[config.mk]
export PLATFORM = asap7
export DESIGN_NAME = mod_counter_updown_flat
export DESIGN_NICKNAME = d
export VERILOG_FILES = /design/src/rtl/mod_counter_pkg.sv /design/src/rtl/mod_counter_updown_if.sv /design/src/rtl/mod_counter_step.sv /design/src/rtl/mod_counter_updown.sv /design/src/flat_wrapper.sv
export SDC_FILE = /design/constraint.sdc
export NUM_CORES = 1
export LEC_CHECK = 0
export BUFFER_PORTS_ARGS = -buffer_cell BUFx2_ASAP7_75t_R
export CAP_MARGIN = 10
export CORE_AREA = 1.5 1.5 5.6 5.8
export CORNER = TC
export DETAILED_ROUTE_END_ITERATION = 10
export DIE_AREA = 0 0 7.1 7.3
export PLACE_DENSITY = 0.79
export SYNTH_ARGS = -nofsm -noshare
export SYNTH_HDL_FRONTEND = slang
export SYNTH_SLANG_ARGS = --single-unit
[constraint.sdc]
# times in ps, capacitances in fF
create_clock -name clk -period 540 [get_ports clk]
set_clock_uncertainty 15 [all_clocks]
set_input_delay 108 -clock clk [delete_from_list [all_inputs] [get_ports clk]]
set_output_delay 108 -clock clk [all_outputs]
set_load 3 [all_outputs]
[src/rtl/mod_counter_pkg.sv]
// Shared types and defaults for the modulo-N up/down counter.
package mod_counter_pkg;

  // Behaviour when a step would leave the 0..MODULUS-1 range.
  typedef enum logic {
    MODE_WRAP     = 1'b0,
    MODE_SATURATE = 1'b1
  } mode_e;

  localparam int DEF_WIDTH   = 6;
  localparam int DEF_MODULUS = 16;

endpackage

[src/rtl/mod_counter_updown_if.sv]
// Control/status bundle of the modulo-N up/down counter.
// master drives the controls, slave is the counter itself.
interface mod_counter_updown_if #(
  parameter int WIDTH = mod_counter_pkg::DEF_WIDTH
);
  logic             en;
  logic             up;
  logic             load;
  logic [WIDTH-1:0] load_val;
  logic             clr_flags;
  logic [WIDTH-1:0] count;
  logic             tc;
  logic             wrapped;

  modport master (
    output en, up, load, load_val, clr_flags,
    input  count, tc, wrapped
  );

  modport slave (
    input  en, up, load, load_val, clr_flags,
    output count, tc, wrapped
  );
endinterface

[src/rtl/mod_counter_step.sv]
// Combinational next-value logic for one enabled step of the counter.
// Compares in WIDTH+1 bits so MODULUS == 2**WIDTH needs no special case.
module mod_counter_step
  import mod_counter_pkg::*;
#(
  parameter int    WIDTH   = DEF_WIDTH,
  parameter int    MODULUS = DEF_MODULUS,
  parameter mode_e MODE    = MODE_WRAP
) (
  input  logic [WIDTH-1:0] i_count,
  input  logic             i_up,
  output logic [WIDTH-1:0] o_next_count,
  output logic             o_limit_evt
);

  localparam int         LAST_I = MODULUS - 1;
  localparam logic [WIDTH:0] LAST = LAST_I[WIDTH:0];

  logic [WIDTH:0] w_cnt_ext;

  // Step one position in the requested direction; flag and resolve the limit.
  always_comb begin
    w_cnt_ext    = {1'b0, i_count};
    o_next_count = i_count;
    o_limit_evt  = 1'b0;
    if (i_up) begin
      if (w_cnt_ext < LAST) begin
        o_next_count = i_count + 1'b1;
      end else begin
        o_limit_evt = 1'b1;
        if (MODE == MODE_WRAP) o_next_count = '0;
      end
    end else begin
      if (i_count != '0) begin
        o_next_count = i_count - 1'b1;
      end else begin
        o_limit_evt = 1'b1;
        if (MODE == MODE_WRAP) o_next_count = LAST[WIDTH-1:0];
      end
    end
  end

endmodule

[src/rtl/mod_counter_updown.sv]
// Parametrised modulo-N up/down counter with load, wrap/saturate mode,
// registered terminal-count pulse and sticky wrapped flag.
// Optional macro MOD_COUNTER_FORMAL_EN compiles in embedded assertions.
module mod_counter_updown
  import mod_counter_pkg::*;
#(
  parameter int    WIDTH   = DEF_WIDTH,
  parameter int    MODULUS = DEF_MODULUS,
  parameter mode_e MODE    = MODE_WRAP
) (
  input  logic                 clk,
  input  logic                 rst,
  mod_counter_updown_if.slave  bus
);

  if (MODULUS < 2 || MODULUS > (1 << WIDTH)) begin : g_bad_modulus
    $error("mod_counter_updown: MODULUS must satisfy 2 <= MODULUS <= 2**WIDTH");
  end

  localparam int             LAST_I  = MODULUS - 1;
  localparam logic [WIDTH:0] LAST    = LAST_I[WIDTH:0];
  localparam logic [WIDTH:0] MOD_EXT = MODULUS[WIDTH:0];

  logic [WIDTH-1:0] r_count;
  logic             r_tc;
  logic             r_wrapped;

  logic [WIDTH-1:0] w_next;
  logic             w_limit;
  logic [WIDTH-1:0] w_load_clamped;
  logic             w_evt;

  mod_counter_step #(
    .WIDTH   (WIDTH),
    .MODULUS (MODULUS),
    .MODE    (MODE)
  ) u_step (
    .i_count      (r_count),
    .i_up         (bus.up),
    .o_next_count (w_next),
    .o_limit_evt  (w_limit)
  );

  // Out-of-range load values clamp to the top of the range; a limit event
  // only counts when a step actually happens (load has priority over en).
  always_comb begin
    w_load_clamped = ({1'b0, bus.load_val} < MOD_EXT) ? bus.load_val : LAST[WIDTH-1:0];
    w_evt          = bus.en & ~bus.load & w_limit;
  end

  // Count, terminal-count pulse and sticky flag; priority rst > load > en.
  always_ff @(posedge clk) begin
    if (rst) begin
      r_count   <= '0;
      r_tc      <= 1'b0;
      r_wrapped <= 1'b0;
    end else begin
      if (bus.load) begin
        r_count <= w_load_clamped;
        r_tc    <= 1'b0;
      end else if (bus.en) begin
        r_count <= w_next;
        r_tc    <= w_limit;
      end else begin
        r_tc    <= 1'b0;
      end
      // A new event beats a simultaneous clear.
      if (w_evt)              r_wrapped <= 1'b1;
      else if (bus.clr_flags) r_wrapped <= 1'b0;
    end
  end

  assign bus.count   = r_count;
  assign bus.tc      = r_tc;
  assign bus.wrapped = r_wrapped;

`ifdef MOD_COUNTER_FORMAL_EN
  initial r_count = '0;

  logic r_past_vld;
  initial r_past_vld = 1'b0;

  // Marks that $past() values refer to a real previous cycle.
  always_ff @(posedge clk) r_past_vld <= 1'b1;

  // The step logic must never propose an out-of-range value.
  always_comb begin
    assert ({1'b0, w_next} < MOD_EXT);
  end

  a_range : assert property (@(posedge clk) ({1'b0, r_count} < MOD_EXT));

  a_reset : assert property (@(posedge clk)
    r_past_vld && $past(rst) |-> (r_count == '0) && !r_tc && !r_wrapped);

  a_up : assert property (@(posedge clk)
    r_past_vld && $past(bus.en && bus.up && !bus.load && !rst && ({1'b0, r_count} < LAST))
    |-> r_count == $past(r_count) + 1'b1);

  a_down : assert property (@(posedge clk)
    r_past_vld && $past(bus.en && !bus.up && !bus.load && !rst && (r_count != '0))
    |-> r_count == $past(r_count) - 1'b1);

  a_hold : assert property (@(posedge clk)
    r_past_vld && $past(!bus.en && !bus.load && !rst) |-> r_count == $past(r_count));

  a_tc_flag : assert property (@(posedge clk) r_tc |-> r_wrapped);

  if (MODE == MODE_SATURATE) begin : g_sat_chk
    a_sat_hold : assert property (@(posedge clk)
      r_past_vld && $past(bus.en && !bus.load && !rst && w_limit)
      |-> r_count == $past(r_count));
  end
`endif

endmodule

[src/flat_wrapper.sv]
// flat-port wrapper written by rule: the top's interface ports become plain ports
module mod_counter_updown_flat import mod_counter_pkg::*;
#(
  parameter int    WIDTH   = DEF_WIDTH,
  parameter int    MODULUS = DEF_MODULUS,
  parameter mode_e MODE    = MODE_WRAP
)
  (clk, rst, bus_en, bus_up, bus_load, bus_load_val, bus_clr_flags, bus_count, bus_tc, bus_wrapped);
  mod_counter_updown_if #(.WIDTH(WIDTH)) bus_i ();
  input  logic clk;
  input  logic rst;
  input wire logic [$bits(bus_i.en)-1:0] bus_en;
  input wire logic [$bits(bus_i.up)-1:0] bus_up;
  input wire logic [$bits(bus_i.load)-1:0] bus_load;
  input wire logic [$bits(bus_i.load_val)-1:0] bus_load_val;
  input wire logic [$bits(bus_i.clr_flags)-1:0] bus_clr_flags;
  output wire logic [$bits(bus_i.count)-1:0] bus_count;
  output wire logic [$bits(bus_i.tc)-1:0] bus_tc;
  output wire logic [$bits(bus_i.wrapped)-1:0] bus_wrapped;
  assign bus_i.en = bus_en;
  assign bus_i.up = bus_up;
  assign bus_i.load = bus_load;
  assign bus_i.load_val = bus_load_val;
  assign bus_i.clr_flags = bus_clr_flags;
  assign bus_count = bus_i.count;
  assign bus_tc = bus_i.tc;
  assign bus_wrapped = bus_i.wrapped;
  mod_counter_updown #(.WIDTH(WIDTH), .MODULUS(MODULUS), .MODE(MODE)) u_core (.clk(clk), .rst(rst), .bus(bus_i));
endmodule
==> results of run 1 <==
## routing by layer
| metal | global-route usage | vias up | routed length [µm] |
|---|---|---|---|
| M7 | 0 | - | 0 |
| M6 | 0 | 0 | 0 |
| M5 | 0.01866 | 0 | 11 |
| M4 | 0.02433 | 11 | 19 |
| M3 | 0.08638 | 58 | 80 |
| M2 | 0.07363 | 374 | 60 |
| M1 | - | 296 | - |
## cells by family after synthesis
group,share of synthesized area
AOI/OAI and AO/OA,0.2278
xor gates and xnor gates,0.01957
buffers and inverters,0.1103
DFF,0.2847
and+or+nand+nor,0.3577
## registers in the layout, indices dropped and copies added (netlist names)
| register | cells |
|---|---|
| u_core.bus.count | 6 |
| u_core.bus.tc | 1 |
| u_core.bus.wrapped | 1 |
## critical path: stages, from the launching register on
cell and delay (ps):
DFFHQNx1 74, INVx1 27, BUFx2 29
## cells in the mapped netlist
| master | n |
|---|---|
| AND2x2 | 1 |
| AO21x2 | 1 |
| DFFHQNx1 | 8 |
| AND4x1 | 4 |
| AO21x1 | 6 |
| NAND2x1 | 3 |
| BUFx6f | 1 |
| AND4x2 | 1 |
| OR3x1 | 6 |
| BUFx4f | 1 |
| NOR2x1 | 4 |
| INVx1 | 13 |
| AND3x4 | 1 |
| AOI21x1 | 1 |
| OR2x2 | 2 |
| OA21x2 | 3 |
| OAI21x1 | 2 |
| AND3x1 | 2 |
| BUFx2 | 1 |
| AND5x1 | 1 |
| OA211x2 | 5 |
| OR4x1 | 5 |
| XNOR2x2 | 1 |
## power by group
part	internal, mW	switching [mW]	leakage (nW)	total [mW]
sequential	0.0187	0.00185	1.80	0.0205
clock	0.00568	0.00562	0.205	0.0113
combinational	0.00716	0.00657	6.12	0.0137
## area by class of cell
class                   count  share of cell area
inverters                  13             0.05501
repair buffers             19              0.1340
well taps                  30             0.08463
multi-input cells          49              0.4795
flip-flops and latches      8              0.2257
clock buffers               3             0.02116
## per-stage QoR
step / instance area, µm² / power (mW) / cells / setup slack [ps]
6_report: 10.34 / 0.04555 / 122 / 248.8
3_3_place_gp: 10.12 / 0.03468 / 119 / 252.1
3_5_place_dp: 10.12 / 0.03475 / 119 / 251.1
5_1_grt: 10.34 / 0.04663 / 122 / 244.2
4_1_cts: 10.34 / 0.04564 / 122 / 249.2
2_1_floorplan: 8.194 / 0.03171 / 73 / 269.1
## worst min path at each step
stage | slack, ps | cells past startpoint | end | startpoint
2_1_floorplan | 58 | 2 | u_core.bus.wrapped$_SDFFE_PP0P_ | u_core.bus.wrapped$_SDFFE_PP0P_
3_3_place_gp | 60 | 2 | u_core.bus.wrapped$_SDFFE_PP0P_ | u_core.bus.wrapped$_SDFFE_PP0P_
3_5_place_dp | 59 | 2 | u_core.bus.wrapped$_SDFFE_PP0P_ | u_core.bus.wrapped$_SDFFE_PP0P_
4_1_cts | 60 | 2 | u_core.bus.wrapped$_SDFFE_PP0P_ | u_core.bus.wrapped$_SDFFE_PP0P_
5_1_grt | 62 | 2 | u_core.bus.wrapped$_SDFFE_PP0P_ | u_core.bus.wrapped$_SDFFE_PP0P_
6_report | 60 | 2 | u_core.bus.wrapped$_SDFFE_PP0P_ | u_core.bus.wrapped$_SDFFE_PP0P_
==> impl_metrics.env, run 1 <==
export IMPL_n_fill_cell=104
export IMPL_start_kind="register"
export IMPL_dr_first_iter_drc_count=27
export IMPL_final_core_util=0.6302
export IMPL_vias_per_cell=6.057
export IMPL_ys_top_cells_by_area="DFFHQNx1, OA211x2, INVx1, AO21x1, OR3x1"
export IMPL_cp_startpoint="u_core.bus.count[3]$_SDFFE_PP0P_"
export IMPL_hpwl_um=140.3
export IMPL_place_congestion=0.5004
export IMPL_leakagePower_nw=8.118
export IMPL_vias=739
export IMPL_drtPass1Iterations=2
export IMPL_drc=0
export IMPL_critPathKind="reg2out"
export IMPL_die_area_um2=51.83
export IMPL_yosysWarnings=1
export IMPL_clk_pin_slew_ps=15
export IMPL_rows=15
export IMPL_syn_inst=73
export IMPL_multiInputGateArea_um2=4.957
export IMPL_root_buffer="BUFx2"
export IMPL_tightestPinTransition_ps=63.87
export IMPL_fin_nets=106
export IMPL_clock_latency_ps=37
export IMPL_fp_dieW_um=7.100
export IMPL_vdd_ir_drop_max_v=0.001429
export IMPL_final_common_cell="BUFx2"
export IMPL_power_density_mw_per_mm2=4406
export IMPL_cp_max_fo=7
export IMPL_rsz0062_at_grt="false"
export IMPL_layout_common_cells="BUFx2, INVx1, DFFHQNx1"
export IMPL_syn_area_um2=8.194
export IMPL_postCtsSetupBuffers=0
export IMPL_maxCapViolCount=0
export IMPL_clk_path_buf_depth=2
export IMPL_yosysTopAreaCell="DFFHQNx1"
export IMPL_hp_class="reg2reg"
export IMPL_slew_violations=0
export IMPL_cts_sinks=8
export IMPL_overflow=0
export IMPL_fmax_mhz=3434
export IMPL_cts_buffers=3
export IMPL_grt_pass1_wl_um=279
export IMPL_ys_ff_latch=8
export IMPL_initial_utilization=0.4996
export IMPL_portBuffers=19
export IMPL_rrSetupSlack_ps=305
export IMPL_grt_max_degree=11
export IMPL_routedWlPerCell_um=1.402
export IMPL_reg2reg_depth=5
export IMPL_grt_util_all_layers=0.04161
export IMPL_cts_hold_fix_buffers=0
export IMPL_synthesis_nets=85
export IMPL_io_pins=20
export IMPL_r2r_start="u_core.bus.count[0]$_SDFFE_PP0P_"
export IMPL_fin_crit_sh=0.5392
export IMPL_holdWs_ps=59.57
export IMPL_yosys_cell_types_count=23
export IMPL_layout_drive_gt1_share=0.4022
export IMPL_crit_end="bus_count[3]"
export IMPL_area_delta_synth_final_pct=26.16
export IMPL_grt_pass1_vias=695
export IMPL_critPathCaptureType="output pin"
export IMPL_cp_data_required_time_ps=417
export IMPL_core_area_um2=16.40
export IMPL_setup_viol=0
export IMPL_hold_viol=0
export IMPL_r2r_end="u_core.bus.count[3]$_SDFFE_PP0P_"
export IMPL_diodes=0
export IMPL_status="finished clean"
export IMPL_synth_top_area_frac=0.2847
export IMPL_ys_seq_area_frac=0.2847
export IMPL_die_h_um=7.300
export IMPL_postSynthAreaPerCell_um2=0.1122
export IMPL_max_slew_margin=0.8004
export IMPL_register_area_um2=2.333
export IMPL_htreeDepth=1
export IMPL_fin_setup_tns_ps=0
export IMPL_cts_tree="built"
export IMPL_final_antenna_net_count=0
export IMPL_finalCriticalPeriod_ps=291.2
export IMPL_wl_um=171
export IMPL_ctsResizeCount=0
export IMPL_arrival_ps=168
Note: power is estimated with default switching activity, not from simulation.
==> run 2: changes to the inputs <==
--- a/config.mk
+++ b/config.mk
@@ -7,10 +7,10 @@
 export LEC_CHECK = 0
 export BUFFER_PORTS_ARGS = -buffer_cell BUFx2_ASAP7_75t_R
 export CAP_MARGIN = 10
-export CORE_AREA = 1.5 1.5 5.6 5.8
+export CORE_MARGIN = 1.5
+export CORE_UTILIZATION = 50
 export CORNER = TC
 export DETAILED_ROUTE_END_ITERATION = 10
-export DIE_AREA = 0 0 7.1 7.3
 export PLACE_DENSITY = 0.79
 export SYNTH_ARGS = -nofsm -noshare
 export SYNTH_HDL_FRONTEND = slang
==> constraint.sdc (replaced) <==
# times in ps, capacitances in fF
create_clock -name clk -period 280 [get_ports clk]
set_clock_uncertainty 15 [all_clocks]
set_input_delay 56 -clock clk [delete_from_list [all_inputs] [get_ports clk]]
set_output_delay 56 -clock clk [all_outputs]
set_load 3 [all_outputs]
==> run 2 against run 1 <==
Clock power is 97% higher. Cell area is 0.28% higher. Worst setup slack worse by 210 ps. Count of clock-buffer cells in the layout stayed put. Largest power group unchanged. Global-route usage is 0.64 points higher. Critical path type unchanged. Flip-flop and latch count stayed put. Critical path depth is 1 higher. Total power is 96% higher.
==> impl_metrics.env, run 2 (same netlist as run 1, synthesis figures left out) <==
export IMPL_diodes=0
export IMPL_grt_pass1_wl_um=302
export IMPL_io_pins=20
export IMPL_vias_per_cell=6.264
export IMPL_core_area_um2=15.10
export IMPL_hpwl_um=150.7
export IMPL_fmax_mhz=4067
export IMPL_rsz0062_at_grt="false"
export IMPL_reg2reg_depth=5
export IMPL_maxCapViolCount=0
export IMPL_n_fill_cell=83
export IMPL_cp_data_required_time_ps=209
export IMPL_hp_class="in2reg"
export IMPL_portBuffers=19
export IMPL_area_delta_synth_final_pct=26.51
export IMPL_drc=0
export IMPL_place_ws_ps=41.77
export IMPL_vias=758
export IMPL_grt_max_degree=11
export IMPL_cp_cell_sequence="BUFx3 > INVx1 > BUFx2"
export IMPL_grt_util_all_layers=0.04802
export IMPL_cp_max_fo=4
export IMPL_cts_buffers=3
export IMPL_register_area_um2=2.333
export IMPL_hold_end="u_core.bus.wrapped$_SDFFE_PP0P_"
export IMPL_critPathCaptureType="output pin"
export IMPL_arrival_ps=175
export IMPL_cts_sinks=8
export IMPL_largest_register_ffs=6
export IMPL_routedWlPerCell_um=1.537
export IMPL_die_area_um2=49.67
export IMPL_postCtsSetupBuffers=0
export IMPL_power_density_mw_per_mm2=8607
export IMPL_tightestPinTransition_ps=61.98
export IMPL_cpMaxStageDelayCell="DFFHQNx1"
export IMPL_slew_violations=0
export IMPL_cts_hold_fix_buffers=0
export IMPL_power_mw=0.08922
export IMPL_rows=14
export IMPL_whs_path_depth=3
export IMPL_layout_drive_gt1_share=0.4086
export IMPL_status="finished clean"
export IMPL_hold_viol=0
export IMPL_place_congestion=0.5080
export IMPL_r2r_start="u_core.bus.count[0]$_SDFFE_PP0P_"
export IMPL_start_kind="register"
export IMPL_r2r_end="u_core.bus.count[3]$_SDFFE_PP0P_"
export IMPL_wl_um=186
export IMPL_multiInputGateArea_um2=4.957
export IMPL_finalCriticalPeriod_ps=245.9
export IMPL_fp_dieW_um=7.048
export IMPL_ctsResizeCount=0
export IMPL_critPathKind="reg2out"
export IMPL_die_h_um=7.048
export IMPL_vdd_ir_drop_max_v=0.002669
export IMPL_root_buffer="BUFx2"
export IMPL_initial_utilization=0.5425
export IMPL_layout_common_cells="BUFx2, INVx1, DFFHQNx1"
export IMPL_final_antenna_net_count=0
export IMPL_max_slew_margin=0.8063
export IMPL_grt_pass1_vias=721
export IMPL_leakagePower_nw=8.236
export IMPL_placedInstanceArea_um2=10.15
export IMPL_max_stage_delay_ps=66
export IMPL_hold_start="bus_clr_flags"
export IMPL_htreeDepth=1
export IMPL_setup_slack_ps=34.13
export IMPL_post_route_cell_area_um2=10.37
export IMPL_cts_tree="built"
export IMPL_fin_setup_tns_ps=0
export IMPL_setup_viol=0
export IMPL_drtPass1Iterations=2
export IMPL_fin_nets=107
export IMPL_clk_path_buf_depth=2
export IMPL_overflow=0
export IMPL_clock_latency_ps=37
export IMPL_rrSetupSlack_ps=42
export IMPL_final_common_cell="BUFx2"
export IMPL_clk_pin_slew_ps=15
export IMPL_dr_first_iter_drc_count=1
export IMPL_fin_crit_sh=0.8781
-- run 2: changes by cell type in the layout (fill, tap and decap cells not counted) --
cell,delta
BUFx3,+1
-- run 2: worst max-delay path: cells and delay by family (launching register included) --
family / cells / cell delay [ps]
flops: 1 / 66
buf+inv: 3 / 71
-- run 2: worst max-delay path by stage --
stage	endpoint	start
after floorplan	u_core.bus.wrapped$_SDFFE_PP0P_	u_core.bus.count[1]$_SDFFE_PP0P_
after global placement	u_core.bus.count[2]$_SDFFE_PP0P_	bus_up
after detailed placement	u_core.bus.count[3]$_SDFFE_PP0P_	bus_up
after CTS	bus_count[2]	u_core.bus.count[2]$_SDFFE_PP0P_
after global routing	bus_count[2]	u_core.bus.count[2]$_SDFFE_PP0P_
final	bus_count[2]	u_core.bus.count[2]$_SDFFE_PP0P_
-- run 2: area by class of cell --
type                       count  area share
timing repair buffer          20      0.1421
tap                           28     0.07876
multi-input combinational     49      0.4782
clock buffer                   3     0.02110
sequential                     8      0.2250
inverter                      13     0.05485
-- run 2: power breakdown --
part	internal [mW]	switching [mW]	total, mW
Clock	0.0110	0.0114	0.0223
Combinational	0.0142	0.0134	0.0276
Sequential	0.0360	0.00329	0.0393
-- run 2: metrics by stage --
step	cells	utilization	hold slack, ps
floorplan	73	-	45.42
global placement	118	0.6718	59.97
detailed placement	118	0.6718	60.37
CTS	121	0.6863	32.46
global route	121	0.6863	32.52
finish	121	0.6863	32.96
-- run 2: metal layers --
layer / up-vias / track usage / wire length (µm)
M7: - / 0 / 0
M6: 0 / 0 / 0
M5: 0 / 0.03475 / 12
M4: 16 / 0.01832 / 22
M3: 65 / 0.08947 / 88
M2: 379 / 0.09416 / 63
M1: 298 / - / -
==> run 3: changes to the inputs <==
--- a/config.mk
+++ b/config.mk
@@ -10,8 +10,10 @@
 export CORE_MARGIN = 1.5
 export CORE_UTILIZATION = 50
 export CORNER = TC
+export CTS_BUF_LIST = BUFx16f_ASAP7_75t_R
 export DETAILED_ROUTE_END_ITERATION = 10
 export PLACE_DENSITY = 0.79
+export REMOVE_ABC_BUFFERS = 1
 export SYNTH_ARGS = -nofsm -noshare
 export SYNTH_HDL_FRONTEND = slang
 export SYNTH_SLANG_ARGS = --single-unit
==> run 3 against run 2 <==
Utilization is 4.3 points higher. Cell count decreased by 0.83%. Total power is 77% higher. Sequential power increased by 2%.
==> impl_metrics.env, run 3 (same netlist as run 1, synthesis figures left out) <==
export IMPL_cpMaxStageDelayCell="DFFHQNx1"
export IMPL_critPathKind="reg2reg"
export IMPL_crit_end="u_core.bus.count[3]$_SDFFE_PP0P_"
export IMPL_hp_class="in2reg"
export IMPL_status="finished clean"
export IMPL_finalCriticalPeriod_ps=236.3
export IMPL_largest_register_ffs=6
export IMPL_fp_dieW_um=7.048
export IMPL_clkPwrFrac=0.578
export IMPL_portBuffers=19
export IMPL_multiInputGateArea_um2=4.957
export IMPL_whs_path_depth=3
export IMPL_layout_drive_gt1_share=0.4022
export IMPL_grt_pass1_wl_um=285
export IMPL_initial_utilization=0.5425
export IMPL_routedWlPerCell_um=1.500
export IMPL_vdd_ir_drop_max_v=0.005299
export IMPL_cts_tree="built"
export IMPL_area_delta_synth_final_pct=34.52
export IMPL_fmax_mhz=4232
export IMPL_power_mw=0.1581
export IMPL_power_switching_mw=0.03409
export IMPL_diodes=0
export IMPL_die_h_um=7.048
export IMPL_htreeDepth=1
export IMPL_grt_pass1_vias=664
export IMPL_die_area_um2=49.67
export IMPL_hold_viol=0
export IMPL_intPower_mw=0.1240
export IMPL_cp_cell_sequence="NAND2x1 > OR2x2 > AND3x1 > OR4x1 > AND4x1"
export IMPL_cts_buffers=3
export IMPL_cp_max_fo=7
export IMPL_critPathCaptureType="register"
export IMPL_r2r_end="u_core.bus.count[3]$_SDFFE_PP0P_"
export IMPL_final_common_cell="BUFx2"
export IMPL_seq_power_share=0.253
export IMPL_clock_latency_ps=34
export IMPL_place_congestion=0.4983
export IMPL_io_pins=20
export IMPL_arrival_ps=241
export IMPL_cts_hold_fix_buffers=0
export IMPL_grt_util_all_layers=0.04486
export IMPL_vias_per_cell=6.150
export IMPL_leakagePower_nw=9.448
export IMPL_layout_common_cells="BUFx2, INVx1, DFFHQNx1"
export IMPL_switching_share=0.2156
export IMPL_postCtsSetupBuffers=0
export IMPL_core_area_um2=15.10
export IMPL_tightestPinTransition_ps=63.40
export IMPL_r2r_start="u_core.bus.count[0]$_SDFFE_PP0P_"
export IMPL_register_area_um2=2.333
export IMPL_dr_first_iter_drc_count=17
export IMPL_rows=14
export IMPL_reg2reg_depth=5
export IMPL_fin_setup_tns_ps=0
export IMPL_combPwrFrac=0.169
export IMPL_cp_startpoint="u_core.bus.count[0]$_SDFFE_PP0P_"
export IMPL_rsz0062_at_grt="false"
export IMPL_ctsResizeCount=0
export IMPL_cp_data_required_time_ps=284
export IMPL_final_antenna_net_count=0
export IMPL_setup_viol=0
export IMPL_overflow=0
export IMPL_drc=0
export IMPL_hpwl_um=145
export IMPL_fin_crit_sh=0.8440
export IMPL_n_fill_cell=83
export IMPL_fin_nets=106
export IMPL_power_density_mw_per_mm2=14350
export IMPL_max_stage_delay_ps=72
export IMPL_clk_pin_slew_ps=7
export IMPL_rrSetupSlack_ps=44
export IMPL_slew_violations=0
export IMPL_grt_max_degree=11
export IMPL_start_kind="register"
export IMPL_clk_path_buf_depth=2
export IMPL_wl_um=180
export IMPL_root_buffer="BUFx16f"
export IMPL_drtPass1Iterations=2
export IMPL_cts_sinks=8
export IMPL_vias=738
export IMPL_maxCapViolCount=0
export IMPL_max_slew_margin=0.8019
[run 3: cell types whose count changed in the layout (fill, tap and decap cells not counted), sizes merged]
cell / before / now
BUF: 23 / 22
[run 3: layout make-up]
type                            instances  area share
Tap cell                               28     0.07407
Inverter                               13     0.05159
Timing Repair Buffer                   19      0.1257
Multi-Input combinational cell         49      0.4497
Sequential cell                         8      0.2116
Clock buffer                            3     0.08730
[run 3: power by group through the flow]
stage               logic [mW]  clock network [mW]  registers, mW
floorplan               0.0187                   0         0.0400
global placement        0.0265                   0         0.0405
detailed placement      0.0266                   0         0.0405
CTS                     0.0266              0.0918         0.0400
global route            0.0277              0.0942         0.0401
finish                  0.0268              0.0914         0.0400
[run 3: stage by stage]
stage / cell area, µm² / utilization / setup slack, ps / hold slack, ps / instances
finish: 11.02 / 0.7297 / 43.68 / 38.79 / 120
global route: 11.02 / 0.7297 / 39.97 / 40.39 / 120
CTS: 11.02 / 0.7297 / 46.54 / 39.05 / 120
detailed placement: 10.06 / 0.6660 / 42.29 / 60.76 / 117
global placement: 10.06 / 0.6660 / 43.21 / 59.69 / 117
floorplan: 7.859 / - / 52.55 / 45.42 / 70
[run 3: worst min-delay path by stage]
stage,end,startpoint,slack [ps]
5_1_grt,u_core.bus.wrapped$_SDFFE_PP0P_,bus_clr_flags,40
3_5_place_dp,u_core.bus.wrapped$_SDFFE_PP0P_,u_core.bus.wrapped$_SDFFE_PP0P_,61
3_3_place_gp,u_core.bus.wrapped$_SDFFE_PP0P_,u_core.bus.wrapped$_SDFFE_PP0P_,60
4_1_cts,u_core.bus.wrapped$_SDFFE_PP0P_,bus_clr_flags,39
6_report,u_core.bus.wrapped$_SDFFE_PP0P_,bus_clr_flags,39
2_1_floorplan,u_core.bus.tc$_SDFF_PP0_,bus_en,45
[run 3: worst max-delay path: cells and delay by family, from the launching register on]
family | cells | cell delay [ps]
AND/OR/NAND/NOR | 5 | 134
flip-flops | 1 | 72
[run 3: metal layers]
layer	share of wire	track usage	wire length (µm)
M7	0	0	0
M6	0	0	0
M5	0.083	0.03729	15
M4	0.11	0.01166	19
M3	0.43	0.07551	77
M2	0.38	0.09802	68
